The PDK used here is ASAP7 with modified .lib files: the timing, capacitance and power values were changed, while the .lef, .gds and wire RC files are unchanged. All results below are for the modified .lib, and differ from what the original PDK gives.

===== config.mk =====
export PLATFORM = asap7
export DESIGN_NAME = uart_rx_fifo
export DESIGN_NICKNAME = d
export VERILOG_FILES = /design/src/rtl/uart_rx_fifo.sv
export SDC_FILE = /design/constraint.sdc
export NUM_CORES = 1
export LEC_CHECK = 0
export BUFFER_PORTS_ARGS = -buffer_cell BUFx2_ASAP7_75t_R
export CORE_MARGIN = 0.75
export CORE_UTILIZATION = 40
export CORNER = TC
export DETAILED_ROUTE_END_ITERATION = 8
export GPL_TIMING_DRIVEN = 0
export SYNTH_ARGS = -nofsm -noshare
export SYNTH_HDL_FRONTEND = slang
export SYNTH_SLANG_ARGS = --single-unit
export TC_NLDM_LIB_FILES = /design/modified/asap7sc7p5t_AO_RVT_TT_nldm_211120.lib /design/modified/asap7sc7p5t_INVBUF_RVT_TT_nldm_220122.lib /design/modified/asap7sc7p5t_OA_RVT_TT_nldm_211120.lib /design/modified/asap7sc7p5t_SIMPLE_RVT_TT_nldm_211120.lib /design/modified/asap7sc7p5t_SEQ_RVT_TT_nldm_220123.lib

===== constraint.sdc =====
# times in ps, capacitances in fF
create_clock -name sysclk -period 850 [get_ports sysclk]
set_input_delay 127.5 -clock sysclk [delete_from_list [all_inputs] [get_ports sysclk]]
set_output_delay 127.5 -clock sysclk [all_outputs]
set_load 2 [all_outputs]

===== src/rtl/uart_rx_fifo.sv =====
// uart_rx_fifo -- receive-side byte FIFO sitting behind a UART receiver.
//
// A rising edge on rxd_readyH writes RDR into the FIFO (a level held high
// writes once). The consumer pops bytes with rd_en; the popped byte appears on
// rd_data one clock later, qualified by a one-cycle rd_valid pulse. A byte that
// arrives while the FIFO is full (with no simultaneous pop) is dropped and
// raises the sticky overrun flag, cleared by ovr_clr.
//
// Ports:
//   sysclk      in   clock, rising edge
//   rst_n       in   asynchronous active-low reset
//   RDR         in   [7:0] received byte, valid while rxd_readyH is high
//   rxd_readyH  in   byte-ready flag from the receiver
//   rd_en       in   consumer read request
//   ovr_clr     in   clear sticky overrun
//   rd_data     out  [7:0] registered read data
//   rd_valid    out  one-cycle pulse marking rd_data valid
//   empty       out  count == 0
//   full        out  count == DEPTH
//   count       out  [$clog2(DEPTH):0] number of stored bytes
//   overrun     out  sticky dropped-byte flag
//   rx_irq      out  count >= THRESH or overrun
module uart_rx_fifo #(
    parameter int unsigned DEPTH  = 16,
    parameter int unsigned THRESH = 8
) (
    input  logic                     sysclk,
    input  logic                     rst_n,
    input  logic [7:0]               RDR,
    input  logic                     rxd_readyH,
    input  logic                     rd_en,
    input  logic                     ovr_clr,
    output logic [7:0]               rd_data,
    output logic                     rd_valid,
    output logic                     empty,
    output logic                     full,
    output logic [$clog2(DEPTH):0]   count,
    output logic                     overrun,
    output logic                     rx_irq
);

    localparam int unsigned AW = $clog2(DEPTH);
    localparam int unsigned CW = AW + 1;

    logic [7:0]    mem [DEPTH];

    logic          rdy_q;
    logic [AW-1:0] wptr_q, wptr_d;
    logic [AW-1:0] rptr_q, rptr_d;
    logic [CW-1:0] count_q, count_d;
    logic          ovr_q, ovr_d;
    logic [7:0]    rd_data_q, rd_data_d;
    logic          rd_valid_q, rd_valid_d;

    logic          wr_stb;
    logic          rd_acc;
    logic          wr_acc;
    logic          ovr_evt;
    logic          empty_w;
    logic          full_w;

    assign empty_w = (count_q == '0);
    assign full_w  = (count_q == CW'(DEPTH));

    assign wr_stb  = rxd_readyH & ~rdy_q;
    assign rd_acc  = rd_en & ~empty_w;
    // A pop in the same cycle frees the slot, so a write into a full FIFO is
    // still accepted then; when full both pointers coincide and the read
    // below sees the old entry because the memory updates non-blocking.
    assign wr_acc  = wr_stb & (~full_w | rd_acc);
    assign ovr_evt = wr_stb & full_w & ~rd_acc;

    always_comb begin
        wptr_d     = wptr_q;
        rptr_d     = rptr_q;
        count_d    = count_q;
        ovr_d      = ovr_q;
        rd_data_d  = rd_data_q;
        rd_valid_d = 1'b0;

        if (wr_acc) begin
            wptr_d = wptr_q + AW'(1);
        end
        if (rd_acc) begin
            rptr_d     = rptr_q + AW'(1);
            rd_data_d  = mem[rptr_q];
            rd_valid_d = 1'b1;
        end
        if (wr_acc && !rd_acc) begin
            count_d = count_q + CW'(1);
        end else if (rd_acc && !wr_acc) begin
            count_d = count_q - CW'(1);
        end
        // Set wins over clear.
        if (ovr_evt) begin
            ovr_d = 1'b1;
        end else if (ovr_clr) begin
            ovr_d = 1'b0;
        end
    end

    always_ff @(posedge sysclk or negedge rst_n) begin
        if (!rst_n) begin
            rdy_q      <= 1'b0;
            wptr_q     <= '0;
            rptr_q     <= '0;
            count_q    <= '0;
            ovr_q      <= 1'b0;
            rd_data_q  <= '0;
            rd_valid_q <= 1'b0;
        end else begin
            rdy_q      <= rxd_readyH;
            wptr_q     <= wptr_d;
            rptr_q     <= rptr_d;
            count_q    <= count_d;
            ovr_q      <= ovr_d;
            rd_data_q  <= rd_data_d;
            rd_valid_q <= rd_valid_d;
        end
    end

    // Storage is not reset; the pointers and count define what is valid.
    always_ff @(posedge sysclk) begin
        if (wr_acc) begin
            mem[wptr_q] <= RDR;
        end
    end

    assign rd_data  = rd_data_q;
    assign rd_valid = rd_valid_q;
    assign empty    = empty_w;
    assign full     = full_w;
    assign count    = count_q;
    assign overrun  = ovr_q;
    assign rx_irq   = (count_q >= CW'(THRESH)) | ovr_q;

endmodule


===== asap7_excerpts/config.mk =====
# From asap7/config.mk (excerpt)
# The design's config.mk overrides what is set with ?=.
export DONT_USE_CELLS          = *x1p*_ASAP7* *xp*_ASAP7*
export DONT_USE_CELLS          += SDF* ICG*
export IO_PLACER_H             ?= M4
export IO_PLACER_V             ?= M5
export PLACE_DENSITY ?= 0.60
export MIN_ROUTING_LAYER       ?= M2
export MIN_CLK_ROUTING_LAYER   ?= M4
export MAX_ROUTING_LAYER       ?= M7

===== asap7_excerpts/tech.lef =====
# From asap7/lef/asap7_tech_1x_201209.lef (excerpt)
LAYER M1
  TYPE ROUTING ;
  DIRECTION VERTICAL ;
  PITCH 0.036 ;
  WIDTH 0.018 ;
END M1
LAYER M2
  TYPE ROUTING ;
  DIRECTION HORIZONTAL ;
  WIDTH 0.018 ;
  PITCH 0.045 0.036 ;
END M2
LAYER M3
  TYPE ROUTING ;
  DIRECTION VERTICAL ;
  PITCH 0.036 ;
  WIDTH 0.018 ;
END M3
LAYER M4
  TYPE ROUTING ;
  DIRECTION HORIZONTAL ;
  PITCH 0.048 ;
  WIDTH 0.024 ;
END M4
LAYER M5
  TYPE ROUTING ;
  DIRECTION VERTICAL ;
  PITCH 0.048 ;
  WIDTH 0.024 ;
END M5
LAYER M6
  TYPE ROUTING ;
  DIRECTION HORIZONTAL ;
  PITCH 0.064 ;
  WIDTH 0.032 ;
END M6
LAYER M7
  TYPE ROUTING ;
  DIRECTION VERTICAL ;
  PITCH 0.064 ;
  WIDTH 0.032 ;
  TYPE ROUTING ;
  DIRECTION VERTICAL ;
END M7
# From asap7/lef/asap7sc7p5t_28_R_1x_220121a.lef (excerpt)
SITE asap7sc7p5t
  CLASS CORE ;
  SIZE 0.054 BY 0.270 ;
END asap7sc7p5t

===== asap7_excerpts/setRC.tcl =====
# From asap7/setRC.tcl (excerpt)
# kohm/um and fF/um, for estimates until the routed wires are extracted.
set_layer_rc -layer M2 -resistance 4.62311E-02 -capacitance 1.84542E-01
set_layer_rc -layer M3 -resistance 3.63251E-02 -capacitance 1.53955E-01
set_layer_rc -layer M4 -resistance 2.03083E-02 -capacitance 1.89434E-01
set_layer_rc -layer M5 -resistance 1.93005E-02 -capacitance 1.71593E-01
set_layer_rc -layer M6 -resistance 1.18619E-02 -capacitance 1.76146E-01
set_layer_rc -layer M7 -resistance 1.25311E-02 -capacitance 1.47030E-01
set_wire_rc -signal -resistance 3.23151E-02 -capacitance 1.73323E-01
set_wire_rc -clock -resistance 5.13971E-02 -capacitance 1.44549E-01

===== asap7_excerpts/modified/cells.lib =====
/* modified .lib: these are not the original PDK's values */
/* An excerpt, not the whole library; the values are the modified ones that the flow read. It holds,
   for a selection of cell families, the type with the most instances after synthesis of the first
   run. Some cells of the worst setup path after layout of the first run are included. Some of that
   path's arcs have their delay table, with only the index points near the path's slews and loads.
   Further tables are examples, with their first few index points only. Units and nominal
   conditions, the same in each file, are given once. Other cells, attributes and tables are
   omitted. */
/* /design/modified/asap7sc7p5t_AO_RVT_TT_nldm_211120.lib (modified) */
library (asap7sc7p5t_AO_RVT_TT_nldm_211120) {
  delay_model : table_lookup;
  capacitive_load_unit (1,ff);
  leakage_power_unit : "1pW";
  time_unit : "1ps";
  voltage_unit : "1V";
  input_threshold_pct_fall : 50;
  input_threshold_pct_rise : 50;
  nom_voltage : 0.7;
  output_threshold_pct_fall : 50;
  output_threshold_pct_rise : 50;
  slew_lower_threshold_pct_fall : 10;
  slew_lower_threshold_pct_rise : 10;
  slew_upper_threshold_pct_fall : 90;
  slew_upper_threshold_pct_rise : 90;
  lu_table_template (delay_template_7x7_x1) {
    variable_1 : input_net_transition;
    variable_2 : total_output_net_capacitance;
  }
  power_lut_template (power_template_7x7_x1) {
    variable_1 : input_transition_time;
    variable_2 : total_output_net_capacitance;
  }
  cell (AO21x1_ASAP7_75t_R) {
    area : 0.08748;
    leakage_power () {
      value : 60.6665;
    }
    pin (Y) {
      direction : output;
      function : "(A1 * A2) + (B)";
      timing () {
        related_pin : "A1";
        timing_sense : positive_unate;
        timing_type : combinational;
        cell_rise (delay_template_7x7_x1) {
          index_1 ("5, 10");
          index_2 ("0.72, 1.44, 2.88");
          values ( \
            "17.6699, 21.1381, 27.4401", \
            "18.844, 22.3105, 28.6067" \
          );
        }
      }
      internal_power () {
        related_pin : "B";
        when : "(!A1 * !A2)";
        rise_power (power_template_7x7_x1) {
          index_1 ("5, 10");
          index_2 ("0.72, 1.44, 2.88");
          values ( \
            "0.0616539, 0.0641269, 0.0661515", \
            "0.0591163, 0.0614496, 0.0635486" \
          );
        }
      }
    }
    pin (A1) {
      direction : input;
      capacitance : 0.517103;
    }
    pin (A2) {
      direction : input;
      capacitance : 0.530119;
    }
    pin (B) {
      direction : input;
      capacitance : 0.530785;
    }
  }
}
/* /design/modified/asap7sc7p5t_INVBUF_RVT_TT_nldm_220122.lib (modified) */
library (asap7sc7p5t_INVBUF_RVT_TT_nldm_211120) {
  lu_table_template (delay_template_7x7_x1) {
    variable_1 : input_net_transition;
    variable_2 : total_output_net_capacitance;
  }
  cell (BUFx2_ASAP7_75t_R) {
    area : 0.0729;
    leakage_power () {
      value : 51.8419;
    }
    pin (Y) {
      direction : output;
      function : "A";
      timing () {
        related_pin : "A";
        timing_sense : positive_unate;
        timing_type : combinational;
        cell_rise (delay_template_7x7_x1) {
          index_1 ("5, 10");
          index_2 ("1.44, 2.88, 5.76");
          values ( \
            "12.6829, 15.1661, 19.6407", \
            "14.0143, 16.4452, 21.0019" \
          );
        }
      }
    }
    pin (A) {
      direction : input;
      capacitance : 0.427423;
    }
  }
  cell (BUFx6f_ASAP7_75t_R) {
    area : 0.1458;
    pin (Y) {
      direction : output;
      function : "A";
      timing () {
        related_pin : "A";
        timing_sense : positive_unate;
        timing_type : combinational;
        cell_rise (delay_template_7x7_x1) {
          index_1 ("10, 20");
          index_2 ("5.76, 11.52");
          values ( \
            "13.9389, 17.0903", \
            "16.3778, 19.5161" \
          );
        }
      }
    }
    pin (A) {
      direction : input;
      capacitance : 0.962296;
    }
  }
  cell (INVx1_ASAP7_75t_R) {
    area : 0.04374;
    leakage_power () {
      value : 23.0215;
    }
    pin (Y) {
      direction : output;
      function : "!A";
      timing () {
        related_pin : "A";
        timing_sense : negative_unate;
        timing_type : combinational;
        cell_rise (delay_template_7x7_x1) {
          index_1 ("5, 10, 20");
          index_2 ("0.72, 1.44, 2.88");
          values ( \
            "4.97315, 7.0857, 11.2144", \
            "6.26354, 8.36345, 12.4653", \
            "8.3471, 10.9934, 15.2385" \
          );
        }
      }
    }
    pin (A) {
      direction : input;
      capacitance : 0.657124;
    }
  }
}
/* /design/modified/asap7sc7p5t_OA_RVT_TT_nldm_211120.lib (modified) */
library (asap7sc7p5t_OA_RVT_TT_nldm_211120) {
  lu_table_template (delay_template_7x7_x1) {
    variable_1 : input_net_transition;
    variable_2 : total_output_net_capacitance;
  }
  cell (OA21x2_ASAP7_75t_R) {
    area : 0.10206;
    leakage_power () {
      value : 87.1328;
    }
    pin (Y) {
      direction : output;
      function : "(A1 * B) + (A2 * B)";
      timing () {
        related_pin : "A1";
        timing_sense : positive_unate;
        timing_type : combinational;
        cell_rise (delay_template_7x7_x1) {
          index_1 ("5, 10, 20");
          index_2 ("1.44, 2.88");
          values ( \
            "17.459, 20.5115", \
            "18.7178, 21.7683", \
            "21.4578, 24.462" \
          );
        }
      }
    }
    pin (A1) {
      direction : input;
      capacitance : 0.477028;
    }
    pin (A2) {
      direction : input;
      capacitance : 0.503006;
    }
    pin (B) {
      direction : input;
      capacitance : 0.492482;
    }
  }
}
/* /design/modified/asap7sc7p5t_SIMPLE_RVT_TT_nldm_211120.lib (modified) */
library (asap7sc7p5t_SIMPLE_RVT_TT_nldm_211120) {
  lu_table_template (delay_template_7x7_x1) {
    variable_1 : input_net_transition;
    variable_2 : total_output_net_capacitance;
  }
  power_lut_template (power_template_7x7_x1) {
    variable_1 : input_transition_time;
    variable_2 : total_output_net_capacitance;
  }
  cell (AND2x2_ASAP7_75t_R) {
    area : 0.08748;
    leakage_power () {
      value : 70.3994;
    }
    pin (Y) {
      direction : output;
      function : "(A * B)";
      timing () {
        related_pin : "B";
        timing_sense : positive_unate;
        timing_type : combinational;
        cell_rise (delay_template_7x7_x1) {
          index_1 ("5, 10, 20");
          index_2 ("1.44, 2.88");
          values ( \
            "22.2955, 26.4497", \
            "24.1983, 28.3445", \
            "27.7036, 31.8192" \
          );
        }
      }
    }
    pin (A) {
      direction : input;
      capacitance : 0.391494;
    }
    pin (B) {
      direction : input;
      capacitance : 0.426321;
    }
  }
  cell (AND4x1_ASAP7_75t_R) {
    area : 0.10206;
    pin (Y) {
      direction : output;
      function : "(A * B * C * D)";
      timing () {
        related_pin : "C";
        timing_sense : positive_unate;
        timing_type : combinational;
        cell_rise (delay_template_7x7_x1) {
          index_1 ("20, 40, 80");
          index_2 ("0.72, 1.44");
          values ( \
            "36.7688, 41.5374", \
            "40.6122, 45.4256", \
            "46.48, 51.4245" \
          );
        }
      }
    }
    pin (A) {
      direction : input;
      capacitance : 0.481642;
    }
    pin (B) {
      direction : input;
      capacitance : 0.447542;
    }
    pin (C) {
      direction : input;
      capacitance : 0.444936;
    }
    pin (D) {
      direction : input;
      capacitance : 0.459901;
    }
  }
  cell (FAx1_ASAP7_75t_R) {
    area : 0.20412;
    leakage_power () {
      value : 78.5099;
    }
    pin (CON) {
      direction : output;
      function : "(!A * !B) + (!A * !CI) + (!B * !CI)";
      timing () {
        related_pin : "A";
        timing_sense : negative_unate;
        timing_type : combinational;
        cell_rise (delay_template_7x7_x1) {
          index_1 ("5, 10, 20");
          index_2 ("0.72, 1.44");
          values ( \
            "21.5665, 27.893", \
            "23.3629, 29.7498", \
            "26.5774, 32.9562" \
          );
        }
      }
    }
    pin (SN) {
      direction : output;
      function : "(A * B * !CI) + (A * !B * CI) + (!A * B * CI) + (!A * !B * !CI)";
    }
    pin (A) {
      direction : input;
      capacitance : 1.77215;
    }
    pin (B) {
      direction : input;
      capacitance : 1.93681;
    }
    pin (CI) {
      direction : input;
      capacitance : 1.44963;
    }
  }
  cell (NAND2x1_ASAP7_75t_R) {
    area : 0.08748;
    leakage_power () {
      value : 43.793;
    }
    pin (Y) {
      direction : output;
      function : "(!A) + (!B)";
      timing () {
        related_pin : "A";
        timing_sense : negative_unate;
        timing_type : combinational;
        cell_rise (delay_template_7x7_x1) {
          index_1 ("5, 10, 20");
          index_2 ("0.72, 1.44");
          values ( \
            "9.02808, 11.6069", \
            "10.5205, 13.184", \
            "13.7031, 16.3164" \
          );
        }
      }
    }
    pin (A) {
      direction : input;
      capacitance : 0.970379;
    }
    pin (B) {
      direction : input;
      capacitance : 0.970524;
    }
  }
  cell (NOR2x1_ASAP7_75t_R) {
    area : 0.08748;
    leakage_power () {
      value : 34.4664;
    }
    pin (Y) {
      direction : output;
      function : "(!A * !B)";
      timing () {
        related_pin : "A";
        timing_sense : negative_unate;
        timing_type : combinational;
        cell_rise (delay_template_7x7_x1) {
          index_1 ("5, 10, 20");
          index_2 ("0.72, 1.44");
          values ( \
            "8.26157, 10.759", \
            "9.60001, 12.1172", \
            "11.7251, 14.526" \
          );
        }
      }
      internal_power () {
        related_pin : "B";
        rise_power (power_template_7x7_x1) {
          index_1 ("5, 10, 20");
          index_2 ("0.72, 1.44, 2.88");
          values ( \
            "0.159657, 0.162786, 0.165034", \
            "0.154595, 0.15941, 0.160745", \
            "0.151119, 0.153685, 0.156535" \
          );
        }
      }
    }
    pin (A) {
      direction : input;
      capacitance : 0.821115;
    }
    pin (B) {
      direction : input;
      capacitance : 0.834088;
    }
  }
  cell (OR2x2_ASAP7_75t_R) {
    area : 0.08748;
    leakage_power () {
      value : 115.643;
    }
    pin (Y) {
      direction : output;
      function : "(A) + (B)";
      timing () {
        related_pin : "A";
        timing_sense : positive_unate;
        timing_type : combinational;
        cell_rise (delay_template_7x7_x1) {
          index_1 ("5, 10, 20");
          index_2 ("1.44, 2.88");
          values ( \
            "15.6997, 18.5624", \
            "17.1966, 20.0729", \
            "20.054, 22.8931" \
          );
        }
      }
    }
    pin (A) {
      direction : input;
      capacitance : 0.400306;
    }
    pin (B) {
      direction : input;
      capacitance : 0.411404;
    }
  }
  cell (TIEHIx1_ASAP7_75t_R) {
    area : 0.04374;
    leakage_power () {
      value : 0.36827;
    }
    pin (H) {
      direction : output;
      function : "1";
    }
  }
  cell (XNOR2x2_ASAP7_75t_R) {
    area : 0.16038;
    leakage_power () {
      value : 87.5187;
    }
    pin (Y) {
      direction : output;
      function : "(A * B) + (!A * !B)";
      timing () {
        related_pin : "A";
        timing_sense : positive_unate;
        timing_type : combinational;
        when : "B";
        cell_rise (delay_template_7x7_x1) {
          index_1 ("5, 10, 20");
          index_2 ("1.44, 2.88, 5.76");
          values ( \
            "29.2708, 34.2107, 42.6939", \
            "30.8141, 35.7533, 44.2383", \
            "33.8191, 38.7419, 47.1954" \
          );
        }
      }
    }
    pin (A) {
      direction : input;
      capacitance : 0.797577;
    }
    pin (B) {
      direction : input;
      capacitance : 0.771085;
    }
  }
}
/* /design/modified/asap7sc7p5t_SEQ_RVT_TT_nldm_220123.lib (modified) */
library (asap7sc7p5t_SEQ_RVT_TT_nldm_220123) {
  lu_table_template (delay_template_7x7) {
    variable_1 : input_net_transition;
    variable_2 : total_output_net_capacitance;
  }
  power_lut_template (passive_power_template_7x1) {
    variable_1 : input_transition_time;
  }
  cell (DFFASRHQNx1_ASAP7_75t_R) {
    area : 0.37908;
    pin (QN) {
      direction : output;
      function : "IQN";
      timing () {
        related_pin : "CLK";
        timing_sense : non_unate;
        timing_type : rising_edge;
        cell_rise (delay_template_7x7) {
          index_1 ("5, 10, 20");
          index_2 ("2.88, 5.76, 11.52");
          values ( \
            "55.2514, 67.2424, 87.879", \
            "56.7208, 68.7126, 89.3495", \
            "59.5798, 71.5674, 92.2216" \
          );
        }
      }
    }
    pin (CLK) {
      direction : input;
      capacitance : 0.499931;
    }
    pin (D) {
      direction : input;
      capacitance : 0.606613;
    }
    pin (RESETN) {
      direction : input;
      capacitance : 0.798973;
    }
    pin (SETN) {
      direction : input;
      capacitance : 1.16581;
    }
    ff (IQN,IQNN) {
      clear : "!SETN";
      clocked_on : "CLK";
      next_state : "!D";
      preset : "!RESETN";
    }
  }
  cell (DFFHQNx1_ASAP7_75t_R) {
    area : 0.2916;
    leakage_power () {
      value : 167.708;
    }
    pin (QN) {
      direction : output;
      function : "IQN";
    }
    pin (CLK) {
      direction : input;
      capacitance : 0.512715;
      internal_power () {
        when : "(!D * !QN)";
        fall_power (passive_power_template_7x1) {
          index_1 ("5, 10, 20");
          values ( \
            "0.430378, 0.427804, 0.423379" \
          );
        }
      }
    }
    pin (D) {
      direction : input;
      capacitance : 0.603528;
    }
    ff (IQN,IQNN) {
      clocked_on : "CLK";
      next_state : "!D";
    }
  }
}

The following results are with the modified .lib, not the original.
# == Word-level counts from Yosys, hierarchy flattened ==
# Memory sizes are Yosys's and may differ from the RTL's. A register that Yosys moved wholly into a read port is not among the register bits.
# Cells that the tools add are included.
# op_classes
addsub,4
n_lt_le_gt_ge,1
eq_ne,1
muxes,7
bitwise_logic,11
reduce_logical,8
# ops
cell,count
$mux 5,2
$add 4x1->4 const B,2
$add 5x1->5 const B,1
$and 1x1->1,5
$eq 5x5->1 const B,1
$ge 5x4->1 const B,1
$logic_not 5->1,1
$mux 1,5
$sub 5x1->5 const B,1
$not 1->1,4
$reduce_bool 2->1,2
$logic_not 1->1,3
$logic_and 1x1->1,2
$or 1x1->1,2
# word_totals
register_bits,16
ram_bits,128
input_bits,13
out_inout_bits,18
elab_cells,39
n_memories,1
# mem_list
memory,depth,width,read_ports,rd_clocked_by_memory_dff,write_ports,line_no,rtl
mem,16,8,1,1,1,45,logic [7:0] mem [DEPTH];

# == Longest topological paths before layout ==
# Gate-level depths: netlist of the first run.
# depth
ltp_word,9
ltp_mapped,10
ltp_nobuf,8

# == Worst setup path after synthesis of the first run ==
# OpenSTA, ideal clock, no wires.
# synth_path
kind,input-to-reg
from,input port rxd_readyH
to,"register count_q[3], in the netlist count[3]"
setup_ps,22.7
t_arrival_ps,307.2
required_ps,827.3
setup_slack_ps,520.1
cell_stages,8
path_buffers,1
path_cell_list,NAND2x1 > BUFx2 > AOI21x1 > FAx1 > INVx1 > AND3x1 > AO21x1 > XNOR2x1
# synth_between
elab_chain_cells,5
elab_cells_between_ends,7
cone_classes,mux (1); bitwise (2); reduce/logical (4)
# synth_lines
element,line_no,rtl
from (decl),30,"input logic rxd_readyH,"
$and 1x1->1 *,65,assign wr_stb = rxd_readyH & ~rdy_q;
$and 1x1->1 *,70,assign wr_acc = wr_stb & (~full_w | rd_acc);
$logic_not 1->1,91,end else if (rd_acc && !wr_acc) begin
$logic_and 1x1->1,91,
$reduce_bool 2->1 (no line),-,
to (signal assigned),115,count_q <= count_d;
to (decl),50,"logic [CW-1:0] count_q, count_d;"
# Every way passes the cells marked *; elsewhere a longest branch is shown, timed or not.
# A chain may end at the register's enable or synchronous reset.

# == Worst setup path after layout of the first run ==
# layout_path
from,"register count_q[2], in the netlist count[2]"
to,output port full
# layout_between
elab_chain_cells,1
# layout_lines
element,line_no,rtl
$eq 5x5->1,63,assign full_w = (count_q == CW'(DEPTH));
to (decl),36,"output logic full,"
# Every way passes these cells.

# == Cells and area after synthesis of the first run, for the excerpt's cell types ==
# synth_cells_by_type
cell_type,count,area_um2
AO21x1,158,13.822
DFFHQNx1,128,37.325
NOR2x1,108,9.448
AND2x2,60,5.249
BUFx2,51,3.718
INVx1,30,1.312
NAND2x1,27,2.362
DFFASRHQNx1,24,9.098
OA21x2,19,1.939
OR2x2,12,1.050
BUFx6f,10,1.458
XNOR2x2,6,0.962
AND4x1,6,0.612
FAx1,1,0.204
TIEHIx1,1,0.044
types not in the excerpt (22),106,14.084
all cells,747,102.687

# == Slew, load and delay along the final worst setup path of the first run ==
# With extracted wires. A load is pins plus wire; the timer also models wire resistance, so a delay can differ from the table's value at that load.
# layout_launch
kind,reg-to-output
launch_clock_arrival_ps,56.9
# layout_arcs
cell_type,pins,edge_in_out,input_wire_delay_ps,input_transition_ps,fanout,load_cap_fF,arc_delay_ps,out_arrival_ps
DFFASRHQNx1,CLK -> QN,rise -> rise,0.0,12.2,5,4.79,64.9,121.8
AND4x1,C -> Y,rise -> rise,0.6,49.4,1,0.98,43.7,166.1
BUFx6f,A -> Y,rise -> rise,0.0,19.9,8,7.55,16.5,182.6
AND2x2,B -> Y,rise -> rise,1.7,13.5,1,0.54,22.8,207.2
BUFx2,A -> Y,rise -> rise,0.0,9.2,1,2.11,14.9,222.1
# layout_capture
t_arrival_ps,222.3
required_ps,722.5
setup_slack_ps,500.2

The following results are with the modified .lib, not the original.
==> results of run 1 <==
-- metrics by stage --
| step | total power (W) | hold slack, ps | setup WS, ps |
|---|---|---|---|
| after floorplan | 0.000688 | 40.2 | 520 |
| after global placement | 0.000764 | 42.5 | 491 |
| after detailed placement | 0.000765 | 42.6 | 489 |
| after CTS | 0.000987 | 42.7 | 499 |
| after global routing | 0.00102 | 43.1 | 489 |
| final | 0.000984 | 42.5 | 500 |
-- power by group through the flow --
stage	Sequential (W)	Combinational [W]	Clock [W]
after floorplan	0.000368	0.000320	0
after detailed placement	0.000378	0.000387	0
final	0.000374	0.000389	0.000221
after CTS	0.000375	0.000389	0.000223
after global routing	0.000381	0.000411	0.000230
after global placement	0.000378	0.000386	0
-- final cells by class --
type	instances	area share, %
Multi-Input combinational cell	500	42.9
Inverter	32	1.25
Clock buffer	22	4.33
Tap cell	118	2.98
Buffer	62	4.56
Clock inverter	10	1.02
Tie cell	24	0.909
Timing Repair Buffer	29	1.83
Sequential cell	152	40.2
-- flip-flops by register name, indices dropped and copies added, names as in the netlist --
name      flops
count         5
rd_valid      1
overrun       1
rptr_q        4
rd_data       8
mem         128
wptr_q        4
rdy_q         1
-- kinds of logic after synthesis --
kind of cell	after synthesis
fa+ha+maj	2
simple gates	238
xor+xnor	9
flops	152
other cells	1
compound gates	251
buf+inv	94
-- worst paths after layout --
| kind | from | to | slack [ps] | cells past startpoint |
|---|---|---|---|---|
| max reg2reg | count[2]$_DFFE_PN0P_ | count[3]$_DFFE_PN0P_ | 537 | 9 |
| min reg2reg | mem[11][5]$_DFFE_PP_ | mem[11][5]$_DFFE_PP_ | 42 | 1 |
| min in group asynchronous | rst_n | count[3]$_DFFE_PN0P_ | 81 | 1 |
| min | mem[11][5]$_DFFE_PP_ | mem[11][5]$_DFFE_PP_ | 42 | 1 |
| max | count[2]$_DFFE_PN0P_ | full | 500 | 4 |
| max in group asynchronous | rst_n | rd_data[0]$_DFFE_PN0P_ | 742 | 1 |
-- cell usage in the layout (no fill, tap or decap), types with 10 or more instances in the layout --
cell | Yosys | layout
BUFx6f | 10 | 10
OR2x2 | 12 | 12
BUFx10 | 0 | 17
NOR2x1 | 108 | 108
INVx1 | 30 | 30
NAND2x1 | 27 | 27
AO21x2 | 13 | 13
DFFASRHQNx1 | 24 | 24
BUFx2 | 51 | 80
AO21x1 | 158 | 158
DFFHQNx1 | 128 | 128
AND2x2 | 60 | 60
TIEHIx1 | 1 | 24
OA21x2 | 19 | 19
OAI21x1 | 16 | 16
AO221x1 | 15 | 15
-- routing by layer --
metal  vias to the layer above  wire length, um  global-route usage, %
M7                           -                0                      0
M6                           0                0                      0
M5                           2               30                   1.67
M4                          37              179                   2.46
M3                         324             1110                   18.0
M2                        3889              998                   23.8
M1                        2654                -                      -
-- worst max-delay path: cells and delay by family (launching register included) --
kind / cells / cell delay (ps)
DFF: 1 / 65
and+or+nand+nor: 2 / 67
buffers and inverters: 2 / 31
==> metrics.md, run 1 <==
| Metric | Value |
|---|---|
| DIE WIDTH | about 18 um |
| Cts hold-fix bufs | 0 |
| Tcrit/Tclk final | 41.2% |
| Most common cell in the netlist | AO21x1 |
| Final hold violations | 0 |
| Crit path required time | around 720 ps |
| Synth top area share | 36.3% |
| CTS sink count | between 150 and 200 |
| Power Density | 8520 nW/um2 |
| Syn Area/Cell | roughly 0.14 um2 |
| Fraction of layout cells with a size suffix above 1 | a little under a third |
| Worst skew pair latency | between 50 and 60 ps |
| Vias | 6906 |
| Vias per cell | 7.28 |
| Critical path, cell by cell | AND4x1 -> BUFx6f -> AND2x2 -> BUFx2 |
| Pint | 0.000617 W |
| First-pass GRT wire length | 3430 um |
| Xor/xnor share of the synthesized area | 1.43% |
| Area grow syn2layout | 12.4% |
| Setup Viol. Count Final | 0 |
| Worst EP arrival | around 220 ps |
| Post-DP Area | around 110 um2 |
| Clk buf depth | 2 |
| Sequential element share of the synthesized area | 45.2% |
| Multi-input gate area | a little under 50 um2 |
| Overall routing resource usage | 9.38% |
| Crit. End Element | output pin |
| Post-synthesis compound-gate area fraction | 24.4% |
| Cell Count, Final, Fillers Out | 949 |
| Top cells by area, synth | DFFHQNx1 36%, AO21x1 13%, NOR2x1 9.2%, DFFASRHQNx1 8.9%, AND2x2 5.1% |
| Slowest CP cell | DFFASRHQNx1 |
| Lkg Pwr | 50.8 nW |
| Post-CTS Setup Bufs | 0 |
| Die Span Y | 17.5 um |
| Clock network power share | 22.5% |
| Sw Share | 37.3% |
| Drt pass-1 iters | 4 |
| Design Area, Final | between 100 and 150 um2 |
| Status | completed |
| Sw Pwr | 0.000367 W |
| Slowest stage delay, CP | 65 ps |
| Starting Density | about two fifths |
| I/O pin cnt | 31 |
| CTS H-tree lvls | 4 |
| Core Region | 255 um2 |
| Post-CTS Resized | 0 |
| Placed cell count | 917 |
| RSZ-0062 raised after global routing | false |
| Mapped Area | a little over 100 um2 |
| CTS tree | done |
| Post-synth top cells | 158 x AO21x1, 128 x DFFHQNx1, 108 x NOR2x1, 60 x AND2x2, 51 x BUFx2 |
| Die area | roughly 310 um2 |
| Initial drt markers | 178 |
| Simple-Gate Fraction of Synth Area | 22.0% |
| Worst hold path class | reg -> reg |
| Ys Warns | 1 |
| Post-layout util | 45.3% |
| Worst setup SP type | register |
| Antenna cell count | 0 |
| Fmax | 2.86 GHz |
| Root Driver | BUFx4 |
| Yosys cell types | 37 |
| Adder-Cell Fraction of Synth Area | 0.327% |
| Gate power share | 39.5% |
| Drt wl/cell | 2.44 um |
| Yosys reg bits | 152 |
| Leading area contributor after synthesis | DFFHQNx1 |
| Fin. max-slew vios | 0 |
| Post-route ant nets | 0 |
| Crit Path Class | reg -> out |
| Max FO, Critical Path | 8 |
| Fin Setup TNS | 0 ps |
| Final nets | 832 |
| Minimum clock period | 350 ps |
| Slew headroom | 71.7% |
| Slew @ Worst Pin | 90.6 ps |
| Synth Flop Type | DFFHQNx1 |
| Largest family of logic cells by synthesized area | compound AO/OA/AOI/OAI gates |
| Storage element area | 46.4 um2 |
| GPL Wtd Cong | 0.568 |
| Vias in the first global route | a little under 6000 |
| Final global-route overflow total | 0 |
| Fillers | about 1300 |
| Clock Pin Slew Worst Setup and Hold Paths | approximately 12 ps |
| HPWL Detailed | 1620 um |
| Overall routed net length | about 2300 um |
| Largest net degree at the start of global routing | 25 |
| Max Cap Violations | 0 |
| Worst Skew | ~5 ps |
| # DRC | 0 |
| Port bufs | 29 |
| Flop pwr share | 38.0% |
| Maximum vdd drop | 0.00271 V |
| Async SR Flop Fraction | 15.8% |
| # rows | 59 |
| Post-synthesis instance total | 747 |
| Total CTS buffers | 17 |
(Power assumes the default switching activity.)
==> inputs of run 2 (changes only) <==
ABC_AREA = 1   (was default)
clock period = 305 ps   (was 850 ps; I/O delays follow)
The following results are with the modified .lib, not the original.
==> metrics.md, run 2 <==
| Metric | Value |
|---|---|
| Slew @ Worst Pin | 87.2 ps (-3.43 ps) |
| # rows | 60 (+1.7%) |
| Routed length on M4 | 95 um (-47%) |
| # DRC | 0 (unchanged) |
| Total CTS buffers | 17 (unchanged) |
| Post-synthesis instance total | 809 (+8.3%) |
| Flop pwr share | 35.1% (-2.9 points) |
| Most common cell in the netlist | AO21x1 |
| Vias in the first global route | 6372 (+6.9%) |
| Clock network power share | 20.3% (-2.2 points) |
| Fmax | 3.30 GHz |
| Worst Skew | 5.05 ps (+0.0419 ps) |
| Leading area contributor after synthesis | DFFHQNx1 |
| DP Worst Slack | -45.3 ps (-535 ps) |
| GPL Wtd Cong | 0.561 (-1.2%) |
| Overall routing resource usage | 8.87% (-0.51 points) |
| CTS sink count | 152 (unchanged) |
| HPWL Detailed | 1640 um (+0.93%) |
| Most flop-heavy register | mem |
| Starting Density | 40.2% (-0.16 points) |
| Final hold violations | 0 (unchanged) |
| Final worst slack | 1.94 ps (-498 ps) |
| Worst path most repeated cell | OAI21x1 |
| Die Span Y | 17.8 um (+1.4%) |
| Overall routed net length | 2260 um (-2.7%) |
| Ys Warns | 1 (unchanged) |
| Largest net degree at the start of global routing | 25 (unchanged) |
| Initial drt markers | 149 (-16%) |
| Worst skew pair latency | 58 ps (about the same) |
| Antenna cell count | 0 (unchanged) |
| Sequential element share of the synthesized area | 43.9% (-1.3 points) |
| Post-synth top cells | 203 x AO21x1, 136 x NOR2x1, 128 x DFFHQNx1, 60 x INVx1, 40 x OAI21x1 |
| Yosys cell types | 33 (-11%) |
| Vias | 6976 (+1.0%) |
| Sw Pwr | 0.00120 W (+230%) |
| Area grow syn2layout | 14.6% |
| Yosys reg bits | 152 (unchanged) |
| I/O pin cnt | 31 (unchanged) |
| Power Density | 24400 nW/um2 (+190%) |
| Fin Setup TNS | 0 ps (unchanged) |
| Top cells by area, synth | DFFHQNx1 35%, AO21x1 17%, NOR2x1 11%, DFFASRHQNx1 8.6%, OAI21x1 4.4% |
| First-pass GRT wire length | 3500 um (+2.0%) |
| Final nets | 908 (+9.1%) |
| Post-route ant nets | 0 (unchanged) |
| CTS H-tree lvls | 4 (unchanged) |
| Worst EP arrival | 343 ps (+120 ps) |
| Async SR Flop Fraction | 15.8% (unchanged) |
| Max FO, Critical Path | 3 (-5) |
| Slowest stage delay, CP | 62 ps (-3 ps) |
| Worst setup SP type | register |
| Mapped Area | 106 um2 (+3.0%) |
| Status | completed |
| RSZ-0062 raised after global routing | true |
| Sw Share | 40.5% (+3.3 points) |
| Core Region | 263 um2 (+3.4%) |
| Max Cap Violations | 0 (unchanged) |
| Crit Path Class | reg -> reg |
| Die area | 315 um2 (+2.7%) |
| Drt pass-1 iters | 4 (unchanged) |
| Slew headroom | 72.8% (+1.1 points) |
| Crit. End Element | register |
| Pint | 0.00176 W (+180%) |
| Most common cell after layout, fill and taps aside | AO21x1 |
| Lkg Pwr | 50.9 nW (+0.10%) |
| Max reg flops | 128 (unchanged) |
| Root Driver | BUFx4 |
| DIE WIDTH | 17.8 um (+1.4%) |
| DR WL M3 | 1120 um (+0.54%) |
| Syn Area/Cell | 0.131 um2 (-4.9%) |
| Vias per cell | 6.79 (-6.7%) |
| Crit path required time | 345 ps (-378 ps) |
| Slowest CP cell | DFFASRHQNx1 |
| Maximum vdd drop | 0.00772 V (+180%) |
| Port bufs | 30 (+3.4%) |
| Drt wl/cell | 2.20 um (-10%) |
| Setup Viol. Count Final | 0 (unchanged) |
| Clock Pin Slew Worst Setup and Hold Paths | 15 ps (+3 ps) |
| Minimum clock period | 303 ps |
| Worst hold path class | in -> async |
| Most frequent cells in the layout | 203 x AO21x1, 136 x NOR2x1, 128 x DFFHQNx1, 71 x BUFx2, 59 x INVx1 |
| Final global-route overflow total | 0 (unchanged) |
| Critical path, cell by cell | NAND2x2 -> NOR2x2 -> AOI21x1 -> BUFx3 -> OAI21x1 -> OAI21x1 -> INVx2 -> FAx1 -> XNOR2x2 -> INVx1 -> NAND2x1 -> AO22x2 -> OAI21x1 |
| M2 wire length | 1020 um (+1.8%) |
| Cell Count, Final, Fillers Out | 1027 (+8.2%) |
| Synth Flop Type | DFFHQNx1 |
| Gate power share | 44.6% (+5.1 points) |
| Fin. max-slew vios | 0 (unchanged) |
| Tcrit/Tclk final | 99.4% |
| Clk buf depth | 2 (unchanged) |
| CTS tree | done |
| Synth top area share | 35.3% (-1.1 points) |
| Placed cell count | 982 (+7.1%) |
| WHS | 10.9 ps (-31.6 ps) |
| Fraction of layout cells with a size suffix above 1 | 26.4% (-5.1 points) |
## run 2: cell count changes in the layout (fill, tap and decap cells not counted), sizes merged, moves of 15 or more
cell	previous run	this run
AO21	171	231
AND2	60	18
INV	41	67
AO221	15	0
OAI21	16	40
NOR2	108	153
## run 2: layer usage
layer	global-route usage [%]	part of all wire, %	vias up
M7	0	0	-
M4	1.71	4.2	43
M6	0	0	0
M2	22.4	45	3923
M1	-	-	2790
M5	1.39	1.3	0
M3	17.7	49	220
## run 2: power groups by stage
stage          clock (W)  sequential [W]  combinational [W]
5_1_grt         0.000621         0.00106            0.00140
3_3_place_gp           0         0.00106            0.00128
3_5_place_dp           0         0.00105            0.00129
2_1_floorplan          0         0.00103            0.00109
6_report        0.000600         0.00104            0.00132
4_1_cts         0.000603         0.00104            0.00130
## run 2: final timing paths
| kind | startpoint | to | cells past startpoint | slack (ps) |
|---|---|---|---|---|
| worst max-delay path | count[1]$_DFFE_PN0P_ | count[3]$_DFFE_PN0P_ | 13 | 2 |
| worst min-delay path | rst_n | rd_data[1]$_DFFE_PN0P_ | 2 | 11 |
| worst max register to register | count[1]$_DFFE_PN0P_ | count[3]$_DFFE_PN0P_ | 13 | 2 |
| worst min register to register | mem[7][4]$_DFFE_PP_ | mem[7][4]$_DFFE_PP_ | 2 | 55 |
| max in group asynchronous | rst_n | wptr_q[2]$_DFFE_PN0P_ | 2 | 268 |
| min in group sysclk | rxd_readyH | rdy_q$_DFF_PN0_ | 3 | 13 |
## run 2: critical path: cells and delay by family, from the launching register on
family | cells | cell delay, ps
compound gates | 5 | 72
xor+xnor | 1 | 54
fa+ha+maj | 1 | 24
buf+inv | 3 | 35
flops | 1 | 62
simple gates | 3 | 38
## run 2: final cells by class
cell class              instances  area, um2
plain buffers                  59       5.48
clock buffers                  19       4.24
clock inverters                13       3.34
fillers                      1345        142
inverters                      63       2.81
multi-input cells             534       51.1
flip-flops and latches        152       46.4
well taps                     120       3.50
tie cells                      24       1.05
repair buffers                 43       3.28
## run 2: timing repair
item / in CTS / in global routing
setup buffers: 5 / 5
pin swaps: 2 / 6
gates resized for setup: 0 / 3
hold buffers: 1 / 2
hold endpoints to repair: 1 / 5
endpoints found under the setup margin: 1 / 1
## run 2: cells by family (layout without fill, tap and decap cells)
group | after synthesis | after routing | share of synthesized area [%]
flops | 152 | 152 | 43.9
fa+ha+maj | 1 | 1 | 0.193
compound gates | 300 | 300 | 26.8
buf+inv | 122 | 197 | 7.80
simple gates | 225 | 225 | 20.0
other cells | 1 | 24 | 0.0414
xor+xnor | 8 | 8 | 1.23
## run 2: stage by stage
stage | util (%) | instance area [um2] | power, W
2_1_floorplan | - | 107 | 0.00211
3_3_place_gp | 42.7 | 112 | 0.00234
3_5_place_dp | 42.7 | 112 | 0.00234
4_1_cts | 45.8 | 121 | 0.00295
5_1_grt | 46.0 | 121 | 0.00308
6_report | 46.0 | 121 | 0.00296
==> inputs of run 3 (changes only) <==
--- a/config.mk
+++ b/config.mk
@@ -9,2 +9,3 @@
 export BUFFER_PORTS_ARGS = -buffer_cell BUFx2_ASAP7_75t_R
+export CAP_MARGIN = 0
 export CORE_MARGIN = 0.75
==> constraint.sdc (replaced) <==
# times in ps, capacitances in fF
create_clock -name sysclk -period 305 [get_ports sysclk]
set_input_delay 30.5 -clock sysclk [delete_from_list [all_inputs] [get_ports sysclk]]
set_output_delay 30.5 -clock sysclk [all_outputs]
set_load 2 [all_outputs]
The following results are with the modified .lib, not the original.
==> metrics.md, run 3 (synthesis gave the netlist of run 2 again) <==
| Metric | Value |
|---|---|
| Overall routed net length | 2270 um (+0.66%) |
| Area grow syn2layout | 15.1% |
| HPWL Detailed | 1640 um (unchanged) |
| Worst EP arrival | 343 ps (about the same) |
| Worst path most repeated cell | OAI21x1 |
| Cells on worst reg2reg path | 13 (unchanged) |
| Most flop-heavy register | mem |
| Slowest stage delay, CP | 62 ps (about the same) |
| GPL Wtd Cong | 0.561 (unchanged) |
| WHS | 1.39 ps (-9.47 ps) |
| DR WL M3 | 1120 um (+0.72%) |
| Worst setup SP type | register |
| Tot Pwr | 0.00296 W (+0.10%) |
| Worst skew pair latency | 58 ps (about the same) |
| CTS H-tree lvls | 4 (unchanged) |
| Die area | 315 um2 (unchanged) |
| Routed length on M4 | 100 um (+5.3%) |
| # DRC | 0 (unchanged) |
| Slew headroom | 74.1% (+1.4 points) |
| Crit path required time | 345 ps (about the same) |
| I/O pin cnt | 31 (unchanged) |
| Fmax | 3.30 GHz (about the same) |
| M2 wire length | 1020 um (+0.30%) |
| Reg-to-reg startpoint | count[1]$_DFFE_PN0P_ |
| Critical R2R Capture | count[3]$_DFFE_PN0P_ |
| Final hold violations | 0 (unchanged) |
| Drt wl/cell | 2.20 um (about the same) |
| Vias | 7027 (+0.73%) |
| Max FO, Critical Path | 3 (unchanged) |
| Clock Pin Slew Worst Setup and Hold Paths | 13 ps (-2 ps) |
| Tcrit/Tclk final | 99.3% (about the same) |
| Most frequent cells in the layout | 203 x AO21x1, 136 x NOR2x1, 128 x DFFHQNx1, 78 x BUFx2, 59 x INVx1 |
| Status | completed |
| Slowest CP cell | DFFASRHQNx1 |
| Max Cap Violations | 0 (unchanged) |
| Delay-heaviest family, CP | compound AO/OA/AOI/OAI gates |
| Post-route ant nets | 0 (unchanged) |
| Fraction of layout cells with a size suffix above 1 | 26.9% (+0.56 points) |
| CTS sink count | 152 (unchanged) |
| Setup Viol. Count Final | 0 (unchanged) |
| Most common cell after layout, fill and taps aside | AO21x1 |
| Worst Setup EP | count[3]$_DFFE_PN0P_ |
| Lkg Pwr | 51.0 nW (+0.36%) |
| DIE WIDTH | 17.8 um (unchanged) |
| Final global-route overflow total | 0 (unchanged) |
| Total CTS buffers | 17 (unchanged) |
| # rows | 60 (unchanged) |
| Minimum clock period | 303 ps (-0.0535 ps) |
| Port bufs | 30 (unchanged) |
| Vias per cell | 6.80 (about the same) |
| Fillers | 1350 (+0.37%) |
| Fin Setup TNS | 0 ps (unchanged) |
| Critical Path Stages | 13 (unchanged) |
| Worst hold path class | in -> reg |
| Antenna cell count | 0 (unchanged) |
| CP Launch Point | count[1]$_DFFE_PN0P_ |
| Power Density | 24300 nW/um2 (-0.32%) |
| Root Driver | BUFx4 |
| First-pass GRT wire length | 3520 um (+0.54%) |
| Vias in the first global route | 6412 (+0.63%) |
| CP bufs+invs | 3 (unchanged) |
| CTS tree | done |
| Drt pass-1 iters | 4 (unchanged) |
| Final nets | 915 (+0.77%) |
| Core Region | 263 um2 (unchanged) |
| Worst Skew | 5.02 ps (-0.0331 ps) |
| Slew @ Worst Pin | 82.8 ps (-4.34 ps) |
| Crit Path Class | reg -> reg |
| Reg2reg setup slack | 2 ps (about the same) |
| Initial drt markers | 148 (-0.67%) |
| Critical path, cell by cell | NAND2x2 -> NOR2x2 -> AOI21x1 -> BUFx3 -> OAI21x1 -> OAI21x1 -> INVx2 -> FAx1 -> XNOR2x2 -> INVx1 -> NAND2x1 -> AO22x2 -> OAI21x1 |
| Fin. max-slew vios | 0 (unchanged) |
| RSZ-0062 raised after global routing | true |
| Max reg flops | 128 (unchanged) |
| Crit. End Element | register |
| Starting Density | 40.2% (unchanged) |
| Die Span Y | 17.8 um (unchanged) |
| Maximum vdd drop | 0.00773 V (about the same) |
| Largest net degree at the start of global routing | 22 (-12%) |
| Overall routing resource usage | 8.92% (+0.052 points) |
| Clk buf depth | 2 (unchanged) |
==> run 3: stage by stage <==
stage          setup WS [ps]  cell area [um2]  instances  utilization, %
6_report                1.99              122       1034            46.2
3_3_place_gp           -43.1              112        982            42.7
5_1_grt                -12.1              122       1034            46.2
4_1_cts                0.500              121       1027            46.0
2_1_floorplan          -27.3              107        832               -
3_5_place_dp           -45.3              112        982            42.7
==> run 3: metal layers <==
| layer | part of all wire, % | up-vias | global-route usage (%) |
|---|---|---|---|
| M1 | - | 2804 | - |
| M7 | 0 | - | 0 |
| M4 | 4.4 | 46 | 1.71 |
| M3 | 49 | 226 | 17.8 |
| M2 | 45 | 3951 | 22.5 |
| M6 | 0 | 0 | 0 |
| M5 | 1.2 | 0 | 1.41 |
==> run 3: worst min-delay path by stage <==
stage,startpoint,end,cells after the start
floorplan,rst_n,count[0]$_DFFE_PN0P_,0
global placement,rxd_readyH,rdy_q$_DFF_PN0_,1
detailed placement,rxd_readyH,rdy_q$_DFF_PN0_,1
CTS,RDR[0],mem[5][0]$_DFFE_PP_,2
global route,RDR[4],mem[8][4]$_DFFE_PP_,2
finish,RDR[6],mem[10][6]$_DFFE_PP_,2
==> run 3: where the power goes <==
| group | internal (W) | total [W] | leakage, nW | switching, W |
|---|---|---|---|---|
| Sequential | 0.000854 | 0.00104 | 24.4 | 0.000185 |
| Clock | 0.000314 | 0.000600 | 3.27 | 0.000286 |
| Combinational | 0.000591 | 0.00132 | 23.4 | 0.000729 |
| Total | 0.00176 | 0.00296 | 51.0 | 0.00120 |
==> run 3: area by class of cell <==
type | count | area (um2) | area share (%)
Inverter | 63 | 2.81 | 2.31
Buffer | 59 | 5.48 | 4.50
Tie cell | 24 | 1.05 | 0.863
Clock inverter | 13 | 3.34 | 2.74
Sequential cell | 152 | 46.4 | 38.1
Clock buffer | 19 | 4.24 | 3.49
Tap cell | 120 | 3.50 | 2.88
Multi-Input combinational cell | 534 | 51.1 | 42.0
Timing Repair Buffer | 50 | 3.79 | 3.11
==> run 3: timing repair <==
item | in CTS | in global routing
pin swaps | 2 | 6
hold endpoints to repair | 25 | 3
setup buffers | 5 | 5
hold buffers | 8 | 2
gates resized for setup | 0 | 3
endpoints found under the setup margin | 1 | 1
